This design was run with modified .lib files in place of the original ASAP7 PDK's. Gate delays, capacitances and power were changed (see the excerpt below), so these are not the results of the original ASAP7. The PDK's .lef, .gds and wire RC files are unchanged.

File: src/rtl/stream_seq_pkg.sv
// Shared types and constants for the stream transfer sequencer.
// Holds the sequencer state encoding and the command opcode values.
package stream_seq_pkg;

    typedef enum logic [1:0] {
        IDLE  = 2'd0,
        STORE = 2'd1,
        LOAD  = 2'd2,
        DONE  = 2'd3
    } state_t;

    localparam logic OP_STORE = 1'b0;
    localparam logic OP_LOAD  = 1'b1;

endpackage

File: src/rtl/stream_beat_counter.sv
// Transfer length register and beat counter for one sequencer command.
// o_is_last flags the beat that must carry TLAST on the forwarded stream.
module stream_beat_counter #(
    parameter int STORAGE_IDX_WIDTH = 10
) (
    input  logic                         clk,
    input  logic                         reset,
    input  logic                         i_start,
    input  logic [STORAGE_IDX_WIDTH:0]   i_len,
    input  logic                         i_beat,
    output logic                         o_is_last
);

    logic [STORAGE_IDX_WIDTH:0] r_len;
    logic [STORAGE_IDX_WIDTH:0] r_beat_cnt;

    // NOTE: state registers use non-blocking assignments so every flop samples pre-edge values.
    always_ff @(posedge clk or posedge reset) begin
        if (reset) begin
            r_len      <= '0;
            r_beat_cnt <= '0;
        end else if (i_start) begin
            r_len      <= i_len;
            r_beat_cnt <= '0;
        end else if (i_beat) begin
            r_beat_cnt <= r_beat_cnt + 1'b1;
        end
    end

    // Only meaningful while a non-empty transfer is active (len >= 1).
    assign o_is_last = (r_beat_cnt == (r_len - 1'b1));

endmodule

File: src/rtl/stream_xfer_sequencer.sv
// Command-driven AXI-Stream sequencer steering host<->streamer beats with forced TLAST.
// Zero-latency combinational muxing; the FSM only tracks phase, length and error status.
module stream_xfer_sequencer
    import stream_seq_pkg::*;
#(
    parameter int DATA_WIDTH        = 32,
    parameter int STORAGE_IDX_WIDTH = 10
) (
    input  logic                         clk,
    input  logic                         reset,

    input  logic                         cmd_valid,
    output logic                         cmd_ready,
    input  logic                         cmd_op,
    input  logic [STORAGE_IDX_WIDTH:0]   cmd_len,
    input  logic                         abort,
    output logic                         busy,
    output logic                         done,
    output logic                         err,

    input  logic [DATA_WIDTH-1:0]        H_S_AXI_TDATA,
    input  logic [DATA_WIDTH/8-1:0]      H_S_AXI_TKEEP,
    input  logic                         H_S_AXI_TVALID,
    input  logic                         H_S_AXI_TLAST,
    output logic                         H_S_AXI_TREADY,

    output logic [DATA_WIDTH-1:0]        ST_M_AXI_TDATA,
    output logic [DATA_WIDTH/8-1:0]      ST_M_AXI_TKEEP,
    output logic                         ST_M_AXI_TVALID,
    output logic                         ST_M_AXI_TLAST,
    input  logic                         ST_M_AXI_TREADY,

    input  logic [DATA_WIDTH-1:0]        ST_S_AXI_TDATA,
    input  logic [DATA_WIDTH/8-1:0]      ST_S_AXI_TKEEP,
    input  logic                         ST_S_AXI_TVALID,
    input  logic                         ST_S_AXI_TLAST,
    output logic                         ST_S_AXI_TREADY,

    output logic [DATA_WIDTH-1:0]        H_M_AXI_TDATA,
    output logic [DATA_WIDTH/8-1:0]      H_M_AXI_TKEEP,
    output logic                         H_M_AXI_TVALID,
    output logic                         H_M_AXI_TLAST,
    input  logic                         H_M_AXI_TREADY
);

    state_t r_state;
    state_t w_next_state;
    logic   r_ready_en;
    logic   r_err_flag;

    logic   w_accept;
    logic   w_start;
    logic   w_active;
    logic   w_beat;
    logic   w_src_last;
    logic   w_is_last;
    logic   w_err_set;

    assign w_active = (r_state == STORE) || (r_state == LOAD);
    assign w_accept = cmd_valid && cmd_ready;
    assign w_start  = w_accept && (cmd_len != '0);
    assign w_err_set = w_active && (abort || (w_beat && (w_src_last != w_is_last)));

    stream_beat_counter #(
        .STORAGE_IDX_WIDTH (STORAGE_IDX_WIDTH)
    ) u_beat_counter (
        .clk       (clk),
        .reset     (reset),
        .i_start   (w_start),
        .i_len     (cmd_len),
        .i_beat    (w_beat),
        .o_is_last (w_is_last)
    );

    // r_ready_en holds cmd_ready low until the first edge after reset is released.
    always_ff @(posedge clk or posedge reset) begin
        if (reset) begin
            r_state    <= IDLE;
            r_ready_en <= 1'b0;
            r_err_flag <= 1'b0;
        end else begin
            r_state    <= w_next_state;
            r_ready_en <= 1'b1;
            if (w_accept) begin
                r_err_flag <= 1'b0;
            end else if (w_err_set) begin
                r_err_flag <= 1'b1;
            end
        end
    end

    // NOTE: every combinational output gets a default first so no path infers a latch.
    always_comb begin
        w_next_state = r_state;
        case (r_state)
            IDLE: begin
                if (w_accept) begin
                    if (cmd_len == '0) begin
                        w_next_state = DONE;
                    end else if (cmd_op == OP_LOAD) begin
                        w_next_state = LOAD;
                    end else begin
                        w_next_state = STORE;
                    end
                end
            end
            STORE, LOAD: begin
                if (abort || (w_beat && w_is_last)) begin
                    w_next_state = DONE;
                end
            end
            DONE:    w_next_state = IDLE;
            default: w_next_state = IDLE;
        endcase
    end

    always_comb begin
        H_S_AXI_TREADY  = 1'b0;
        ST_M_AXI_TDATA  = '0;
        ST_M_AXI_TKEEP  = '0;
        ST_M_AXI_TVALID = 1'b0;
        ST_M_AXI_TLAST  = 1'b0;
        ST_S_AXI_TREADY = 1'b0;
        H_M_AXI_TDATA   = '0;
        H_M_AXI_TKEEP   = '0;
        H_M_AXI_TVALID  = 1'b0;
        H_M_AXI_TLAST   = 1'b0;
        w_beat          = 1'b0;
        w_src_last      = 1'b0;
        case (r_state)
            STORE: begin
                ST_M_AXI_TDATA  = H_S_AXI_TDATA;
                ST_M_AXI_TKEEP  = H_S_AXI_TKEEP;
                ST_M_AXI_TVALID = H_S_AXI_TVALID;
                ST_M_AXI_TLAST  = w_is_last;
                H_S_AXI_TREADY  = ST_M_AXI_TREADY;
                w_beat          = H_S_AXI_TVALID && ST_M_AXI_TREADY;
                w_src_last      = H_S_AXI_TLAST;
            end
            LOAD: begin
                H_M_AXI_TDATA   = ST_S_AXI_TDATA;
                H_M_AXI_TKEEP   = ST_S_AXI_TKEEP;
                H_M_AXI_TVALID  = ST_S_AXI_TVALID;
                H_M_AXI_TLAST   = w_is_last;
                ST_S_AXI_TREADY = H_M_AXI_TREADY;
                w_beat          = ST_S_AXI_TVALID && H_M_AXI_TREADY;
                w_src_last      = ST_S_AXI_TLAST;
            end
            default: ;
        endcase
    end

    assign cmd_ready = r_ready_en && (r_state == IDLE);
    assign busy      = (r_state != IDLE);
    assign done      = (r_state == DONE);
    assign err       = (r_state == DONE) && r_err_flag;

endmodule

File: config.mk
export PLATFORM = asap7
export DESIGN_NAME = stream_xfer_sequencer
export DESIGN_NICKNAME = d
export VERILOG_FILES = /design/src/rtl/stream_seq_pkg.sv /design/src/rtl/stream_beat_counter.sv /design/src/rtl/stream_xfer_sequencer.sv
export SDC_FILE = /design/constraint.sdc
export NUM_CORES = 1
export LEC_CHECK = 0
export BUFFER_PORTS_ARGS = -buffer_cell BUFx2_ASAP7_75t_R
export CORE_ASPECT_RATIO = 0.5
export CORE_MARGIN = 1
export CORE_UTILIZATION = 25
export CORNER = TC
export CTS_BUF_LIST = BUFx4_ASAP7_75t_R
export DETAILED_ROUTE_END_ITERATION = 7
export HOLD_SLACK_MARGIN = 2.0
export SLEW_MARGIN = 20
export SYNTH_ARGS = -nofsm -noshare
export SYNTH_HDL_FRONTEND = slang
export SYNTH_SLANG_ARGS = --single-unit
export TC_NLDM_LIB_FILES = /design/modified/asap7sc7p5t_AO_RVT_TT_nldm_211120.lib /design/modified/asap7sc7p5t_INVBUF_RVT_TT_nldm_220122.lib /design/modified/asap7sc7p5t_OA_RVT_TT_nldm_211120.lib /design/modified/asap7sc7p5t_SIMPLE_RVT_TT_nldm_211120.lib /design/modified/asap7sc7p5t_SEQ_RVT_TT_nldm_220123.lib
File: constraint.sdc
# times in ps, capacitances in fF
create_clock -name clk -period 660 [get_ports clk]
set_input_delay 198 -clock clk [delete_from_list [all_inputs] [get_ports clk]]
set_output_delay 198 -clock clk [all_outputs]
set_load 3 [all_outputs]
File: asap7_excerpts/config.mk
# From asap7/config.mk (excerpt)
# A value set with ?= is a default, which the design's own settings replace.
export DONT_USE_CELLS          = *x1p*_ASAP7* *xp*_ASAP7*
export DONT_USE_CELLS          += SDF* ICG*
export PLACE_DENSITY ?= 0.60
export MIN_ROUTING_LAYER       ?= M2
export MIN_CLK_ROUTING_LAYER   ?= M4
export MAX_ROUTING_LAYER       ?= M7
File: asap7_excerpts/tech.lef
# From asap7/lef/asap7_tech_1x_201209.lef (excerpt)
LAYER M1
  TYPE ROUTING ;
  DIRECTION VERTICAL ;
  PITCH 0.036 ;
  WIDTH 0.018 ;
END M1
LAYER M2
  TYPE ROUTING ;
  DIRECTION HORIZONTAL ;
  WIDTH 0.018 ;
  PITCH 0.045 0.036 ;
END M2
LAYER M3
  TYPE ROUTING ;
  DIRECTION VERTICAL ;
  PITCH 0.036 ;
  WIDTH 0.018 ;
END M3
LAYER M4
  TYPE ROUTING ;
  DIRECTION HORIZONTAL ;
  PITCH 0.048 ;
  WIDTH 0.024 ;
END M4
LAYER M5
  TYPE ROUTING ;
  DIRECTION VERTICAL ;
  PITCH 0.048 ;
  WIDTH 0.024 ;
END M5
LAYER M6
  TYPE ROUTING ;
  DIRECTION HORIZONTAL ;
  PITCH 0.064 ;
  WIDTH 0.032 ;
END M6
LAYER M7
  TYPE ROUTING ;
  DIRECTION VERTICAL ;
  PITCH 0.064 ;
  WIDTH 0.032 ;
  TYPE ROUTING ;
  DIRECTION VERTICAL ;
END M7
# From asap7/lef/asap7sc7p5t_28_R_1x_220121a.lef (excerpt)
SITE asap7sc7p5t
  CLASS CORE ;
  SIZE 0.054 BY 0.270 ;
END asap7sc7p5t
File: asap7_excerpts/setRC.tcl
# From asap7/setRC.tcl (excerpt)
# Resistance in kohm and capacitance in fF, per um of wire. Final timing uses extracted values instead.
set_layer_rc -layer M2 -resistance 4.62311E-02 -capacitance 1.84542E-01
set_layer_rc -layer M3 -resistance 3.63251E-02 -capacitance 1.53955E-01
set_layer_rc -layer M4 -resistance 2.03083E-02 -capacitance 1.89434E-01
set_layer_rc -layer M5 -resistance 1.93005E-02 -capacitance 1.71593E-01
set_layer_rc -layer M6 -resistance 1.18619E-02 -capacitance 1.76146E-01
set_layer_rc -layer M7 -resistance 1.25311E-02 -capacitance 1.47030E-01
set_wire_rc -signal -resistance 3.23151E-02 -capacitance 1.73323E-01
set_wire_rc -clock -resistance 5.13971E-02 -capacitance 1.44549E-01
File: asap7_excerpts/modified/cells.lib
/* modified .lib: these are not the original PDK's values */
/* An excerpt, not the whole library; the values are the modified ones that the flow read. It holds,
   for a selection of cell families, the type with the most total area after synthesis (run 1). It
   also covers part of the worst setup path after synthesis (run 1). Delay tables are given for some
   arcs of that path, cut to the rows and columns near its slews and loads. The other tables are
   samples, cut to their first index points. All files have the units and conditions of the first.
   Everything else is left out. */
/* /design/modified/asap7sc7p5t_AO_RVT_TT_nldm_211120.lib (modified) */
library (asap7sc7p5t_AO_RVT_TT_nldm_211120) {
  delay_model : table_lookup;
  capacitive_load_unit (1,ff);
  leakage_power_unit : "1pW";
  time_unit : "1ps";
  voltage_unit : "1V";
  nom_voltage : 0.7;
  lu_table_template (delay_template_7x7_x1) {
    variable_1 : input_net_transition;
    variable_2 : total_output_net_capacitance;
  }
  cell (AO21x1_ASAP7_75t_R) {
    area : 0.08748;
    leakage_power () {
      value : 100.706;
    }
    pin (Y) {
      direction : output;
      function : "(A1 * A2) + (B)";
      max_capacitance : 46.08;
      timing () {
        related_pin : "A1";
        timing_sense : positive_unate;
        timing_type : combinational;
        cell_rise (delay_template_7x7_x1) {
          index_1 ("5, 10, 20");
          index_2 ("0.72, 1.44, 2.88");
          values ( \
            "9.42396, 11.2736, 14.6347", \
            "10.0502, 11.8989, 15.2569", \
            "11.2004, 13.0511, 16.416" \
          );
        }
      }
    }
    pin (A1) {
      direction : input;
      capacitance : 0.522663;
      rise_capacitance : 0.522663;
      fall_capacitance : 0.51463;
    }
    pin (A2) {
      direction : input;
      capacitance : 0.535819;
      rise_capacitance : 0.535819;
      fall_capacitance : 0.535433;
    }
    pin (B) {
      direction : input;
      capacitance : 0.536493;
      rise_capacitance : 0.530639;
      fall_capacitance : 0.536493;
    }
  }
}
/* /design/modified/asap7sc7p5t_INVBUF_RVT_TT_nldm_220122.lib (modified) */
library (asap7sc7p5t_INVBUF_RVT_TT_nldm_211120) {
  lu_table_template (delay_template_7x7_x1) {
    variable_1 : input_net_transition;
    variable_2 : total_output_net_capacitance;
  }
  power_lut_template (power_template_7x7_x1) {
    variable_1 : input_transition_time;
    variable_2 : total_output_net_capacitance;
  }
  cell (BUFx2_ASAP7_75t_R) {
    area : 0.0729;
    leakage_power () {
      value : 96.8625;
    }
    pin (Y) {
      direction : output;
      function : "A";
      max_capacitance : 92.16;
      timing () {
        related_pin : "A";
        timing_sense : positive_unate;
        timing_type : combinational;
        cell_rise (delay_template_7x7_x1) {
          index_1 ("5, 10, 20");
          index_2 ("1.44, 2.88, 5.76");
          values ( \
            "15.5966, 18.6502, 24.1528", \
            "17.2338, 20.2232, 25.8266", \
            "20.209, 23.2187, 28.6969" \
          );
        }
      }
      internal_power () {
        related_pin : "A";
        rise_power (power_template_7x7_x1) {
          index_1 ("5, 10");
          index_2 ("1.44, 2.88, 5.76");
          values ( \
            "0.252, 0.264051, 0.274933", \
            "0.246715, 0.257765, 0.270089" \
          );
        }
      }
    }
    pin (A) {
      direction : input;
      capacitance : 0.432766;
      rise_capacitance : 0.432766;
      fall_capacitance : 0.432726;
    }
  }
  cell (INVx1_ASAP7_75t_R) {
    area : 0.04374;
    leakage_power () {
      value : 30.1837;
    }
    pin (Y) {
      direction : output;
      function : "!A";
      max_capacitance : 46.08;
      timing () {
        related_pin : "A";
        timing_sense : negative_unate;
        timing_type : combinational;
        cell_rise (delay_template_7x7_x1) {
          index_1 ("5, 10");
          index_2 ("0.72, 1.44, 2.88");
          values ( \
            "6.83808, 9.74284, 15.4197", \
            "8.61237, 11.4997, 17.1398" \
          );
        }
      }
    }
    pin (A) {
      direction : input;
      capacitance : 0.607529;
      rise_capacitance : 0.607529;
      fall_capacitance : 0.607254;
    }
  }
}
/* /design/modified/asap7sc7p5t_OA_RVT_TT_nldm_211120.lib (modified) */
library (asap7sc7p5t_OA_RVT_TT_nldm_211120) {
  lu_table_template (delay_template_7x7_x1) {
    variable_1 : input_net_transition;
    variable_2 : total_output_net_capacitance;
  }
  cell (OAI21x1_ASAP7_75t_R) {
    area : 0.11664;
    leakage_power () {
      value : 65.84;
    }
    pin (Y) {
      direction : output;
      function : "(!A1 * !A2) + (!B)";
      max_capacitance : 46.08;
      timing () {
        related_pin : "A1";
        timing_sense : negative_unate;
        timing_type : combinational;
        cell_rise (delay_template_7x7_x1) {
          index_1 ("5, 10");
          index_2 ("0.72, 1.44, 2.88");
          values ( \
            "5.57906, 7.11796, 10.1721", \
            "6.39824, 7.95258, 11.026" \
          );
        }
      }
    }
    pin (A1) {
      direction : input;
      capacitance : 0.845424;
      rise_capacitance : 0.845424;
      fall_capacitance : 0.833758;
    }
    pin (A2) {
      direction : input;
      capacitance : 0.723898;
      rise_capacitance : 0.723898;
      fall_capacitance : 0.723841;
    }
    pin (B) {
      direction : input;
      capacitance : 0.950524;
      rise_capacitance : 0.948898;
      fall_capacitance : 0.950524;
    }
  }
}
/* /design/modified/asap7sc7p5t_SIMPLE_RVT_TT_nldm_211120.lib (modified) */
library (asap7sc7p5t_SIMPLE_RVT_TT_nldm_211120) {
  lu_table_template (delay_template_7x7_x1) {
    variable_1 : input_net_transition;
    variable_2 : total_output_net_capacitance;
  }
  power_lut_template (power_template_7x7_x1) {
    variable_1 : input_transition_time;
    variable_2 : total_output_net_capacitance;
  }
  cell (AND3x1_ASAP7_75t_R) {
    area : 0.08748;
    leakage_power () {
      value : 71.5396;
    }
    pin (Y) {
      direction : output;
      function : "(A * B * C)";
      max_capacitance : 46.08;
      timing () {
        related_pin : "C";
        timing_sense : positive_unate;
        timing_type : combinational;
        cell_rise (delay_template_7x7_x1) {
          index_1 ("5, 10, 20");
          index_2 ("2.88, 5.76");
          values ( \
            "25.4748, 34.4462", \
            "26.2107, 35.1896", \
            "27.5225, 36.4966" \
          );
        }
      }
      internal_power () {
        related_pin : "C";
        rise_power (power_template_7x7_x1) {
          index_1 ("5, 10");
          index_2 ("0.72, 1.44");
          values ( \
            "0.167301, 0.174599", \
            "0.161799, 0.168763" \
          );
        }
      }
    }
    pin (A) {
      direction : input;
      capacitance : 0.660526;
      rise_capacitance : 0.659794;
      fall_capacitance : 0.660526;
    }
    pin (B) {
      direction : input;
      capacitance : 0.619377;
      rise_capacitance : 0.619377;
      fall_capacitance : 0.606033;
    }
    pin (C) {
      direction : input;
      capacitance : 0.618565;
      rise_capacitance : 0.618565;
      fall_capacitance : 0.60399;
    }
  }
  cell (NAND2x1_ASAP7_75t_R) {
    area : 0.08748;
    leakage_power () {
      value : 40.1436;
    }
    pin (Y) {
      direction : output;
      function : "(!A) + (!B)";
      max_capacitance : 46.08;
      timing () {
        related_pin : "A";
        timing_sense : negative_unate;
        timing_type : combinational;
        cell_rise (delay_template_7x7_x1) {
          index_1 ("5, 10, 20");
          index_2 ("0.72, 1.44, 2.88");
          values ( \
            "8.50922, 10.9399, 15.6807", \
            "9.91585, 12.4263, 17.1513", \
            "12.9156, 15.3787, 20.1622" \
          );
        }
      }
    }
    pin (A) {
      direction : input;
      capacitance : 0.782245;
      rise_capacitance : 0.782245;
      fall_capacitance : 0.753637;
    }
    pin (B) {
      direction : input;
      capacitance : 0.782361;
      rise_capacitance : 0.781186;
      fall_capacitance : 0.782361;
    }
  }
  cell (NOR2x1_ASAP7_75t_R) {
    area : 0.08748;
    leakage_power () {
      value : 41.852;
    }
    pin (Y) {
      direction : output;
      function : "(!A * !B)";
      max_capacitance : 46.08;
      timing () {
        related_pin : "A";
        timing_sense : negative_unate;
        timing_type : combinational;
        cell_rise (delay_template_7x7_x1) {
          index_1 ("5, 10");
          index_2 ("0.72, 1.44, 2.88");
          values ( \
            "7.59685, 9.89336, 14.4175", \
            "8.8276, 11.1422, 15.6899" \
          );
        }
      }
    }
    pin (A) {
      direction : input;
      capacitance : 1.04141;
      rise_capacitance : 1.00229;
      fall_capacitance : 1.04141;
    }
    pin (B) {
      direction : input;
      capacitance : 1.05787;
      rise_capacitance : 1.05787;
      fall_capacitance : 1.0553;
    }
  }
  cell (OR3x1_ASAP7_75t_R) {
    area : 0.08748;
    leakage_power () {
      value : 70.1384;
    }
    pin (Y) {
      direction : output;
      function : "(A) + (B) + (C)";
      max_capacitance : 46.08;
      timing () {
        related_pin : "A";
        timing_sense : positive_unate;
        timing_type : combinational;
        cell_rise (delay_template_7x7_x1) {
          index_1 ("5, 10");
          index_2 ("0.72, 1.44, 2.88");
          values ( \
            "10.1116, 12.4374, 16.8573", \
            "11.3851, 13.7065, 18.1334" \
          );
        }
      }
    }
    pin (A) {
      direction : input;
      capacitance : 0.591509;
      rise_capacitance : 0.591509;
      fall_capacitance : 0.589412;
    }
    pin (B) {
      direction : input;
      capacitance : 0.553062;
      rise_capacitance : 0.541743;
      fall_capacitance : 0.553062;
    }
    pin (C) {
      direction : input;
      capacitance : 0.553348;
      rise_capacitance : 0.540973;
      fall_capacitance : 0.553348;
    }
  }
  cell (TIEHIx1_ASAP7_75t_R) {
    area : 0.04374;
    leakage_power () {
      value : 0.692698;
    }
    pin (H) {
      direction : output;
      function : "1";
    }
  }
  cell (XOR2x2_ASAP7_75t_R) {
    area : 0.16038;
    leakage_power () {
      value : 189.043;
    }
    pin (Y) {
      direction : output;
      function : "(A * !B) + (!A * B)";
      max_capacitance : 92.16;
      timing () {
        related_pin : "A";
        timing_sense : positive_unate;
        timing_type : combinational;
        when : "!B";
        cell_rise (delay_template_7x7_x1) {
          index_1 ("5, 10");
          index_2 ("1.44, 2.88");
          values ( \
            "13.4384, 15.7175", \
            "14.1422, 16.4197" \
          );
        }
      }
    }
    pin (A) {
      direction : input;
      capacitance : 0.782711;
      rise_capacitance : 0.713275;
      fall_capacitance : 0.782711;
    }
    pin (B) {
      direction : input;
      capacitance : 0.826226;
      rise_capacitance : 0.826226;
      fall_capacitance : 0.819686;
    }
  }
}
/* /design/modified/asap7sc7p5t_SEQ_RVT_TT_nldm_220123.lib (modified) */
library (asap7sc7p5t_SEQ_RVT_TT_nldm_220123) {
  lu_table_template (delay_template_7x7) {
    variable_1 : input_net_transition;
    variable_2 : total_output_net_capacitance;
  }
  power_lut_template (passive_power_template_7x1) {
    variable_1 : input_transition_time;
  }
  cell (DFFASRHQNx1_ASAP7_75t_R) {
    area : 0.37908;
    leakage_power () {
      value : 225.073;
    }
    pin (QN) {
      direction : output;
      function : "IQN";
      max_capacitance : 46.08;
      timing () {
        related_pin : "CLK";
        timing_sense : non_unate;
        timing_type : rising_edge;
        cell_rise (delay_template_7x7) {
          index_1 ("5, 10, 20");
          index_2 ("0.72, 1.44");
          values ( \
            "35.3873, 38.9661", \
            "36.5774, 40.155", \
            "38.8926, 42.4821" \
          );
        }
      }
    }
    pin (CLK) {
      direction : input;
      capacitance : 0.384206;
      rise_capacitance : 0.384206;
      fall_capacitance : 0.38271;
      internal_power () {
        when : "(!D * !RESETN * !SETN * !QN)";
        rise_power (passive_power_template_7x1) {
          index_1 ("5, 10");
          values ( \
            "0.325757, 0.322212" \
          );
        }
      }
    }
    pin (D) {
      direction : input;
      capacitance : 0.466194;
      rise_capacitance : 0.466194;
      fall_capacitance : 0.463767;
    }
    pin (RESETN) {
      direction : input;
      capacitance : 0.614026;
      rise_capacitance : 0.614026;
      fall_capacitance : 0.611979;
    }
    pin (SETN) {
      direction : input;
      capacitance : 0.895944;
      rise_capacitance : 0.894109;
      fall_capacitance : 0.895944;
    }
    ff (IQN,IQNN) {
      clear : "!SETN";
      clocked_on : "CLK";
      next_state : "!D";
      preset : "!RESETN";
    }
  }
}
(results with the modified .lib)
* Word level (Yosys, flattened, before mapping) *
Cells that the tools add are included.

cells by class
  multiplexer cells = 21
  $lt $le $gt $ge = 0
  bitwise logic cells = 0
  multipliers = 0
  add/subtract/negate cells = 2
  shift operators = 0
  equal/unequal tests = 7
  divide/modulo/power cells = 0
  reduce and logical (&&, ||, !) cells = 20

operators by type and width
  kind                     count
  $mux W32                 2
  $mux W11                 2
  $add A11 B1 Y11 const B  1
  $eq A11 B11 Y1           1
  $logic_not A11 Y1        1
  $reduce_bool A11 Y1      1
  $sub A11 B1 Y11 const B  1
  $logic_and A1 B1 Y1      9
  $mux W1                  8
  $mux W2                  4
  $mux W4                  2
  $pmux W2 S3              1
  $reduce_bool A2 Y1       3
  $eq A2 B2 Y1 const B     2
  $ne A2 B2 Y1 const B     2
  $pmux W1 S2              2
  $logic_or A1 B1 Y1       3
  $eq A2 B1 Y1 const B     1
  $logic_not A2 Y1         1
  $reduce_and A2 Y1        1
  $reduce_or A2 Y1         1
  $ne A1 B1 Y1             1

storage, ports and cells
  bits in latches = 0
  bits in writable memories = 0
  memories = 0
  ROM bits = 0
  flip-flop bits (word level) = 26
  input bits = 94
  output and inout bits = 82

* Longest topological paths before layout *
Gate-level depths: netlist (run 1).

  depth after elaboration = 8
  mapped depth = 8

* Modules after synthesis *
From an unflattened synthesis (run 1), not the netlist that was laid out.

unflattened totals
  cell total of the unflattened synthesis = 274
  area total of the unflattened synthesis = 33.738 µm²

by module, submodules not included
  module                 area an instance (µm²)  instances  sequential area each (µm²)  cells an instance
  stream_beat_counter    20.456                  1          8.340                       139
  stream_xfer_sequencer  13.282                  1          1.516                       135

* Worst setup path before layout (run 1) *
OpenSTA, ideal clock, no wires.

  path kind = in2out
  start = in ST_S_AXI_TDATA[0]
  end = out H_M_AXI_TDATA[0]
  arrival time = 223.1 ps
  cell stages on the path = 1
  data required time = 462.0 ps
  path buffers = 0
  setup slack = 238.9 ps
  cells stage by stage = AND3x1

between the ends
  cells in the longest elaborated chain, start to end = 1

ends and longest elaborated chain
  element      line                          text
  from (decl)  stream_xfer_sequencer.sv:33   input logic [DATA_WIDTH-1:0] ST_S_AXI_TDATA,
  $mux W32     stream_xfer_sequencer.sv:130  case (r_state)
  to (decl)    stream_xfer_sequencer.sv:39   output logic [DATA_WIDTH-1:0] H_M_AXI_TDATA,

No other way between the ends.

* Worst setup path in the final report (run 1) *
  start = reg u_beat_counter.r_len[1]
  end = out ST_M_AXI_TLAST

between the ends
  cells in the longest elaborated chain, start to end = 3

ends and longest elaborated chain
  element                 line                          text
  from (decl)             stream_beat_counter.sv:14     logic [STORAGE_IDX_WIDTH:0] r_len;
  from (signal assigned)  stream_beat_counter.sv:23     r_len <= i_len;
  $sub A11 B1 Y11         stream_beat_counter.sv:31     assign o_is_last = (r_beat_cnt == (r_len - 1'b1));
  $eq A11 B11 Y1          stream_beat_counter.sv:31
  $mux W1                 stream_xfer_sequencer.sv:130
  to (decl)               stream_xfer_sequencer.sv:30   output logic ST_M_AXI_TLAST,

No other way between the ends.

* Cells and area after synthesis (run 1), for the excerpt's cell types *
instances and area
  cell type                      count  area of all instances (µm²)
  DFFASRHQNx1                    26     9.856
  AND3x1                         87     7.611
  BUFx2                          32     2.333
  XOR2x2                         10     1.604
  OAI21x1                        11     1.283
  AO21x1                         10     0.875
  NAND2x1                        8      0.700
  INVx1                          13     0.569
  OR3x1                          6      0.525
  NOR2x1                         5      0.437
  TIEHIx1                        1      0.044
  types not in the excerpt (22)  69     8.063
  total                          278    33.898

* Worst setup path after synthesis (run 1), arc by arc *
OpenSTA, ideal clock, no wires.

start of the path
  path kind = in2out
  input arrival = 198.0 ps

arc by arc
  cell type  arc   transitions  slew at the input (ps)  load (fF)  arc delay (ps)
  AND3x1     C->Y  rise->rise   0.0                     3.00       25.1

at the end point
  arrival time = 223.1 ps
  data required time = 462.0 ps
  setup slack = 238.9 ps

(results with the modified .lib)
==> results.sh, run 1 <==
export IMPL_grt_pass1_vias=2964
export IMPL_dp_hpwl_um=777.9
export IMPL_finalSetupViolCount=0
export IMPL_yosys_warnings=1
export IMPL_cts_buffers=3
export IMPL_fin_cells=510
export IMPL_ios=176
export IMPL_ir_drop_v=0.003182
export IMPL_rows=30
export IMPL_fin_crit_sh=0.7056
export IMPL_cp_start_kind="flop"
export IMPL_max_slew_margin=0.3932
export IMPL_grt_overflow=0
export IMPL_critPathRequiredTime_ps=462
export IMPL_insertion_delay_ps=49
export IMPL_grt_pass1_wl_um=1436
export IMPL_port_buffers=175
export IMPL_drt_first_iter_violations=87
export IMPL_postCtsResizedCells=0
export IMPL_rsz0062_at_grt="false"
export IMPL_coreArea_um2=133.0
export IMPL_drc=0
export IMPL_clock_sinks=26
export IMPL_ys_seq_area_frac=0.2908
export IMPL_die_h_um=10.23
export IMPL_critPathMaxFanout=6
export IMPL_min_path_type="flop to flop"
export IMPL_fillCellCount=678
export IMPL_fmax_ghz=2.147
export IMPL_clockBufferDepth=2
export IMPL_syn_inst=278
export IMPL_cellPowerDensity_nw_per_um2=10310
export IMPL_die_x_um=18.47
export IMPL_initial_core_util=0.2549
export IMPL_nets=545
export IMPL_drt_wirelength_per_cell_um=1.880
export IMPL_fin_setup_tns_ps=0
export IMPL_yosys_area_share_simple=0.3738
export IMPL_root_buffer="BUFx4"
export IMPL_diodes=0
export IMPL_fin_skew_ps=3.566
export IMPL_drt_pass1_iterations=3
export IMPL_grt_max_degree=47
export IMPL_cts_setup_buffers=0
export IMPL_crit_type="flop to output port"
export IMPL_final_antenna_net_count=0
export IMPL_dp_cells=506
export IMPL_final_util=0.3564
export IMPL_drive_gt1_frac=0.5222
export IMPL_maxSlewViolCount=0
export IMPL_synth_seq_cells=26
export IMPL_worstSetupEndpointType="output port"
export IMPL_outcome="finished, final reports clean"
export IMPL_maxCapViolCount=0
export IMPL_clk_pin_slew_worst_paths_ps=23
export IMPL_synth_cell_types=33
export IMPL_ctsHoldBuffers=0
export IMPL_synth_fa_ha_area_frac=0
export IMPL_place_gp_congestion=0.5357
export IMPL_syn2layout_area_growth_pct=39.79
export IMPL_grt_use_total=0.05739
export IMPL_period_needed_ps=465.7
export IMPL_synth_comb_area_leader="simple AND/OR/NAND/NOR gates"
export IMPL_via_per_inst=6.367
export IMPL_synth_area_per_cell_um2=0.1219
export IMPL_hold_viol_final=0
export IMPL_die_area_um2=189.0
export IMPL_total_leakage_power_nw=26.78
export IMPL_cts_tree="done"
export IMPL_vias=3247
export IMPL_synth_xor_area_frac=0.08043
export IMPL_synth_compound_area_frac=0.1535
export IMPL_htreeDepth=1
export IMPL_arrival_ps=268
export IMPL_netlist_area_um2=33.90
export IMPL_tightest_slew_ps=194.2
export IMPL_routed_wl_um=959
metal layers:
metal	routed length (um)	GRT usage	vias up
M2	365	0.1304	1633
M3	386	0.1035	233
M5	96	0.02712	0
M1	-	-	1280
M4	110	0.02056	101
M6	0	0	0
M7	0	0	-
final cells by class:
class                   count  area (um^2)  area share
multi-input cells         201        20.60      0.4348
inverters                  15       0.6853     0.01446
tie cells                  27        1.181     0.02492
repair buffers            177        12.93      0.2729
clock inverters             1      0.07290    0.001538
clock buffers               3       0.3062    0.006462
well taps                  60        1.750     0.03692
flip-flops and latches     26        9.856      0.2080
worst max-delay path, stage by stage, from the launching register on:
cell and delay, ps:
DFFASRHQNx1 52, AND4x1 40, AND2x2 23, AND3x1 18, AO21x1 10, AND4x1 35, AND2x2 19, BUFx2 20
cell families (layout without fill, tap and decap cells):
logic type      Yosys count  in the layout
simple gates            138            138
other cells               1             27
buf+inv                  50            196
xor+xnor                 17             17
compound gates           46             46
flops                    26             26
stage by stage:
step | area, um^2 | worst slack [ps] | hold WS (ps) | power (mW)
after floorplan | 35.04 | 238.9 | 43.77 | 0.4132
after global placement | 47.01 | 210.0 | 46.29 | 0.4663
after detailed placement | 47.01 | 210.1 | 47.34 | 0.4665
after CTS | 47.39 | 194.2 | 46.68 | 0.4918
after global routing | 47.39 | 185.1 | 47.62 | 0.5056
final | 47.39 | 194.3 | 46.11 | 0.4886
Yosys cell counts, drive strengths merged:
| cell | number | share of area |
|---|---|---|
| AND4 | 5 | 0.015 |
| OA33 | 1 | 0.0043 |
| AO32 | 1 | 0.0034 |
| NAND2 | 10 | 0.029 |
| NOR3 | 1 | 0.0047 |
| OR5 | 3 | 0.010 |
| OR4 | 2 | 0.0060 |
| NOR2 | 5 | 0.013 |
| AOI22 | 1 | 0.0043 |
| AO22 | 1 | 0.0039 |
| INV | 15 | 0.020 |
| NAND3 | 1 | 0.0047 |
| AND5 | 1 | 0.0034 |
| AO21 | 10 | 0.026 |
| OA211 | 3 | 0.010 |
| OR2 | 2 | 0.0052 |
| AOI211 | 4 | 0.021 |
| AND3 | 87 | 0.22 |
| TIEHI | 1 | 0.0013 |
| OAI21 | 11 | 0.038 |
| XNOR2 | 7 | 0.033 |
| BUF | 35 | 0.080 |
| AOI21 | 2 | 0.0069 |
| OA21 | 12 | 0.036 |
| DFFASRHQN | 26 | 0.29 |
| OR3 | 6 | 0.015 |
| AND2 | 15 | 0.042 |
| XOR2 | 10 | 0.047 |
registers in the layout, indices dropped and copies added, names as in the netlist:
register / flops
u_beat_counter.r_beat_cnt: 11
u_beat_counter.r_len: 11
r_state: 2
r_err_flag: 1
r_ready_en: 1
cells in the final DEF, fill, tap and decap left out, types with 3 or more instances in the layout:
master / synthesis / final
AND3x1: 87 / 87
AND2x2: 13 / 13
OAI21x1: 11 / 11
OR5x1: 3 / 3
NAND2x1: 8 / 8
AOI211x1: 4 / 4
AND4x1: 5 / 5
XOR2x2: 10 / 10
OA211x2: 3 / 3
BUFx2: 32 / 175
NOR2x1: 5 / 5
TIEHIx1: 1 / 27
DFFASRHQNx1: 26 / 26
OA21x2: 12 / 12
INVx1: 13 / 13
XNOR2x2: 7 / 7
AO21x1: 10 / 10
OR3x1: 6 / 6
BUFx4: 0 / 3
power breakdown:
group	total, mW	internal [mW]	switching, mW
sequential	0.104	0.0815	0.0220
combinational	0.359	0.207	0.153
clock	0.0257	0.0128	0.0128
final timing paths:
check,from,end,slack (ps),depth (start not counted)
setup reg to reg,r_state[1],u_beat_counter.r_beat_cnt[10],362,7
max in group asynchronous,reset,u_beat_counter.r_len[6],426,2
hold / removal,r_err_flag,r_err_flag,46,2
setup / recovery,u_beat_counter.r_len[1],ST_M_AXI_TLAST,194,7
hold reg to reg,r_err_flag,r_err_flag,46,2
min in group asynchronous,reset,r_state[1],205,2
Power figures use the tool's default switching activity.
==> run 2: changes to the inputs <==
- clock period: 660 -> 390 ps (I/O delays scaled with it)
(results with the modified .lib)
==> results.sh, run 2 (synthesized netlist as in run 1, its figures left out) <==
export IMPL_reg_top3="u_beat_counter.r_beat_cnt x11, u_beat_counter.r_len x11, r_state x2"
export IMPL_critPathTopFamily="simple AND/OR/NAND/NOR gates"
export IMPL_arrival_ps=262
export IMPL_vias=3227
export IMPL_max_slew_margin=0.4027
export IMPL_clk_pin_slew_worst_paths_ps=26
export IMPL_diodes=0
export IMPL_wl_m4_um=107
export IMPL_layout_common_cells="BUFx2, AND3x1, TIEHIx1"
export IMPL_via_per_inst=6.303
export IMPL_drive_gt1_frac=0.5265
export IMPL_place_gp_congestion=0.5566
export IMPL_crit_slowest_cell="DFFASRHQNx1"
export IMPL_dp_hpwl_um=794
export IMPL_drt_first_iter_violations=89
export IMPL_routed_wl_um=968
export IMPL_total_leakage_power_nw=27.03
export IMPL_drt_wirelength_per_cell_um=1.891
export IMPL_hold_viol_final=0
export IMPL_root_buffer="BUFx4"
export IMPL_p_int_mw=0.5111
export IMPL_die_area_um2=189.0
export IMPL_port_buffers=175
export IMPL_multi_input_area_um2=20.62
export IMPL_maxSlewViolCount=0
export IMPL_drt_m2_wl_um=384
export IMPL_cp_cell_sequence="AND4x2, AND2x2, AND3x1, AO21x1, AND4x1, AND2x2, BUFx2"
export IMPL_wl_m3_um=391
export IMPL_clockBufferDepth=2
export IMPL_p_sw_frac=0.3827
export IMPL_power_switching_mw=0.3169
export IMPL_cp_num_buf_inv=1
export IMPL_fin_cells=512
export IMPL_dp_cells=508
export IMPL_fin_skew_ps=3.765
export IMPL_ir_drop_v=0.004365
export IMPL_tightest_slew_ps=191.1
export IMPL_initial_core_util=0.2549
export IMPL_fmax_ghz=2.640
export IMPL_timing_reg2reg_setup_slack_ps=95
export IMPL_final_antenna_net_count=0
export IMPL_maxCapViolCount=0
export IMPL_min_path_type="flop to flop"
export IMPL_die_h_um=10.23
export IMPL_grt_max_degree=47
export IMPL_ios=176
export IMPL_die_x_um=18.47
export IMPL_htreeDepth=1
export IMPL_crit_type="flop to output port"
export IMPL_drt_pass1_iterations=4
export IMPL_finalSetupViolCount=0
export IMPL_grt_pass1_wl_um=1481
export IMPL_clock_sinks=26
export IMPL_period_needed_ps=378.9
export IMPL_critPathRequiredTime_ps=273
export IMPL_cts_buffers=3
export IMPL_syn2layout_area_growth_pct=40.35
export IMPL_seqPwrFrac=0.211
export IMPL_fin_crit_sh=0.9714
export IMPL_cts_setup_buffers=0
export IMPL_rsz0062_at_grt="false"
export IMPL_grt_pass1_vias=3080
export IMPL_drc=0
export IMPL_fin_setup_tns_ps=0
export IMPL_coreArea_um2=133.0
export IMPL_whs_ps=46.15
export IMPL_grt_use_total=0.05908
export IMPL_nets=547
export IMPL_combPwrFrac=0.737
export IMPL_cp_start_kind="flop"
export IMPL_critPathMaxStageDelay_ps=50
export IMPL_seqCellArea_um2=9.856
export IMPL_insertion_delay_ps=49
export IMPL_cellPowerDensity_nw_per_um2=17410
export IMPL_critPathMaxFanout=6
export IMPL_pwr_share_clk=0.052
export IMPL_grt_overflow=0
export IMPL_critPathMostFrequentCell="AND2x2"
export IMPL_rows=30
export IMPL_final_common_cell="BUFx2"
export IMPL_cts_tree="done"
export IMPL_fillCellCount=691
export IMPL_worstSetupEndpointType="output port"
export IMPL_outcome="finished, final reports clean"
[run 2: changes by cell type in the layout (fill, tap and decap cells not counted), sizes merged]
cell	change
BUF	+2
[run 2: path summary, 6_finish.rpt]
check,start,to,depth (start not counted)
max in group asynchronous,reset,u_beat_counter.r_len[1],2
min reg2reg,r_err_flag,r_err_flag,2
max,u_beat_counter.r_len[2],ST_M_AXI_TLAST,7
max reg2reg,r_state[0],u_beat_counter.r_beat_cnt[10],7
min,r_err_flag,r_err_flag,2
min in group asynchronous,reset,u_beat_counter.r_beat_cnt[3],2
[run 2: metrics by stage]
stage / power [mW] / setup WS [ps] / util / instance area (um^2)
global route: 0.8576 / 2.142 / 0.3578 / 47.57
finish: 0.8280 / 11.14 / 0.3578 / 47.57
CTS: 0.8335 / 6.385 / 0.3577 / 47.56
floorplan: 0.6993 / 87.71 / - / 35.04
global placement: 0.7909 / 60.95 / 0.3548 / 47.18
detailed placement: 0.7907 / 60.09 / 0.3548 / 47.18
[run 2: power by group through the flow]
stage                     Clock (mW)  Combinational (mW)  Sequential (mW)
after floorplan                    0               0.532            0.167
after global placement             0               0.614            0.177
after detailed placement           0               0.613            0.178
after CTS                     0.0446               0.614            0.175
after global routing          0.0464               0.634            0.178
final                         0.0433               0.610            0.175
[run 2: repair_timing]
action,CTS,global route
endpoints found under the hold margin,0,0
gates resized for setup,0,1
setup endpoints to repair,0,2
hold buffers,0,0
[run 2: cell type report]
class | instances | area share
multi-input combinational | 201 | 0.4333
timing repair buffer | 179 | 0.2755
sequential | 26 | 0.2072
tap | 60 | 0.03678
tie | 27 | 0.02482
inverter | 15 | 0.01440
clock buffer | 3 | 0.006436
clock inverter | 1 | 0.001532
[run 2: metal layers]
metal / track usage / share of wire
M7: 0 / 0
M6: 0 / 0
M5: 0.02302 / 0.088
M4: 0.02077 / 0.11
M3: 0.1064 / 0.40
M2: 0.1387 / 0.40
[run 2: tightest hold or removal path: cells and delay by family, from the launching register on]
family / cells / cell delay, ps
DFF: 1 / 43
AOI/OAI and AO/OA: 2 / 15
==> run 3: changes to the inputs <==
- CORE_MARGIN: 1 -> 2
- clock period: 390 -> 323 ps (I/O delays scaled with it)
(results with the modified .lib)
==> results.sh, run 3 (synthesized netlist as in run 1, its figures left out) <==
export IMPL_hold_viol_final=0
export IMPL_cp_start_kind="flop"
export IMPL_via_per_inst=6.420
export IMPL_grt_pass1_wl_um=1723
export IMPL_reg_top3="u_beat_counter.r_beat_cnt x11, u_beat_counter.r_len x11, r_state x2"
export IMPL_dp_slack_ps=25.98
export IMPL_ir_drop_v=0.006937
export IMPL_fin_cells=528
export IMPL_fmax_ghz=3.021
export IMPL_coreArea_um2=128.1
export IMPL_finalSetupViolCount=2
export IMPL_arrival_ps=234
export IMPL_layout_common_cells="BUFx2, AND3x1, TIEHIx1"
export IMPL_dp_cells=515
export IMPL_total_leakage_power_nw=29.89
export IMPL_final_common_cell="BUFx2"
export IMPL_critPathMaxFanout=5
export IMPL_cellPowerDensity_nw_per_um2=21390
export IMPL_whs_ps=45.22
export IMPL_root_buffer="BUFx4"
export IMPL_die_h_um=12.23
export IMPL_grt_use_total=0.05324
export IMPL_drt_first_iter_violations=85
export IMPL_insertion_delay_ps=48
export IMPL_syn2layout_area_growth_pct=46.58
export IMPL_vias=3390
export IMPL_ctsHoldBuffers=0
export IMPL_maxSlewViolCount=0
export IMPL_min_path_type="flop to flop"
export IMPL_htreeDepth=1
export IMPL_grt_pass1_vias=3063
export IMPL_diodes=0
export IMPL_drt_wirelength_per_cell_um=2.259
export IMPL_rows=29
export IMPL_crit_type="flop to output port"
export IMPL_outcome="finished, violations left"
export IMPL_drt_pass1_iterations=2
export IMPL_max_slew_margin=0.6855
export IMPL_clock_sinks=26
export IMPL_final_util=0.3878
export IMPL_fin_crit_sh=1.025
export IMPL_fin_skew_ps=2.562
export IMPL_initial_core_util=0.2646
export IMPL_die_area_um2=250.4
export IMPL_die_x_um=20.47
export IMPL_clockBufferDepth=2
export IMPL_period_needed_ps=331.0
export IMPL_grt_max_degree=47
export IMPL_maxCapViolCount=0
export IMPL_grt_overflow=0
export IMPL_routed_wl_um=1193
export IMPL_rsz0062_at_grt="true"
export IMPL_worst_slack_ps=-8.013
export IMPL_final_antenna_net_count=0
export IMPL_drc=0
export IMPL_nets=565
export IMPL_worstSetupEndpointType="output port"
export IMPL_reg2reg_depth=7
export IMPL_critPathRequiredTime_ps=226
export IMPL_tightest_slew_ps=100.6
export IMPL_port_buffers=175
export IMPL_place_gp_congestion=0.5468
export IMPL_worstHoldPathCells=2
export IMPL_drive_gt1_frac=0.5447
export IMPL_violations="setup timing"
export IMPL_clk_pin_slew_worst_paths_ps=23
export IMPL_cts_buffers=3
export IMPL_ios=176
export IMPL_cts_tree="done"
export IMPL_dp_hpwl_um=1022
-- run 3: changes by cell type in the layout (fill, tap and decap cells not counted), sizes merged --
cell  change
BUF      +18
-- run 3: area by class of cell --
type | count | area [um^2]
Tap cell | 58 | 1.691
Multi-Input combinational cell | 201 | 20.63
Clock buffer | 3 | 0.3062
Tie cell | 27 | 1.181
Clock inverter | 1 | 0.04374
Fill cell | 671 | 78.43
Timing Repair Buffer | 197 | 15.29
Sequential cell | 26 | 9.856
Inverter | 15 | 0.6853
-- run 3: repair_timing --
action / in CTS / in global routing
gates resized for setup: 9 / 0
endpoints found under the setup margin: 2 / 2
pin swaps: 7 / 0
setup buffers: 8 / 1
-- run 3: final timing paths --
check	start	end	slack (ps)
max	u_beat_counter.r_len[2]	ST_M_AXI_TLAST	-8
min	r_err_flag	r_err_flag	45
max reg2reg	r_state[0]	u_beat_counter.r_beat_cnt[10]	56
min reg2reg	r_err_flag	r_err_flag	45
max in group asynchronous	reset	u_beat_counter.r_beat_cnt[6]	183
min in group asynchronous	reset	u_beat_counter.r_beat_cnt[2]	78
-- run 3: stage by stage --
step | TNS [ps] | cell area, um^2 | power [mW]
global placement | 0 | 48.26 | 1.000
detailed placement | 0 | 48.26 | 1.001
global route | -28.52 | 49.69 | 1.102
floorplan | 0 | 35.04 | 0.8443
finish | -15.67 | 49.69 | 1.063
CTS | -15.60 | 49.60 | 1.071
-- run 3: power breakdown --
group,switching (mW),leakage [nW],internal [mW]
Combinational,0.333,26.2,0.477
Sequential,0.0348,3.47,0.166
Clock,0.0257,0.269,0.0254
Total,0.393,29.9,0.669
-- run 3: critical path: stages (launching register included) --
cell and delay, ps:
DFFASRHQNx1 44, BUFx3 21, XNOR2x2 19, AND3x1 18, AO21x1 8, AO21x1 11, AND4x2 31, AND2x2 17
BUFx6f 15
-- run 3: metal layers --
| layer | global-route usage | share of wire | routed length [um] | vias up |
|---|---|---|---|---|
| M3 | 0.09162 | 0.38 | 456 | 244 |
| M6 | 0 | 0 | 0 | 0 |
| M1 | - | - | - | 1320 |
| M2 | 0.1119 | 0.36 | 424 | 1727 |
| M5 | 0.03883 | 0.14 | 163 | 0 |
| M4 | 0.02126 | 0.12 | 149 | 99 |
| M7 | 0 | 0 | 0 | - |
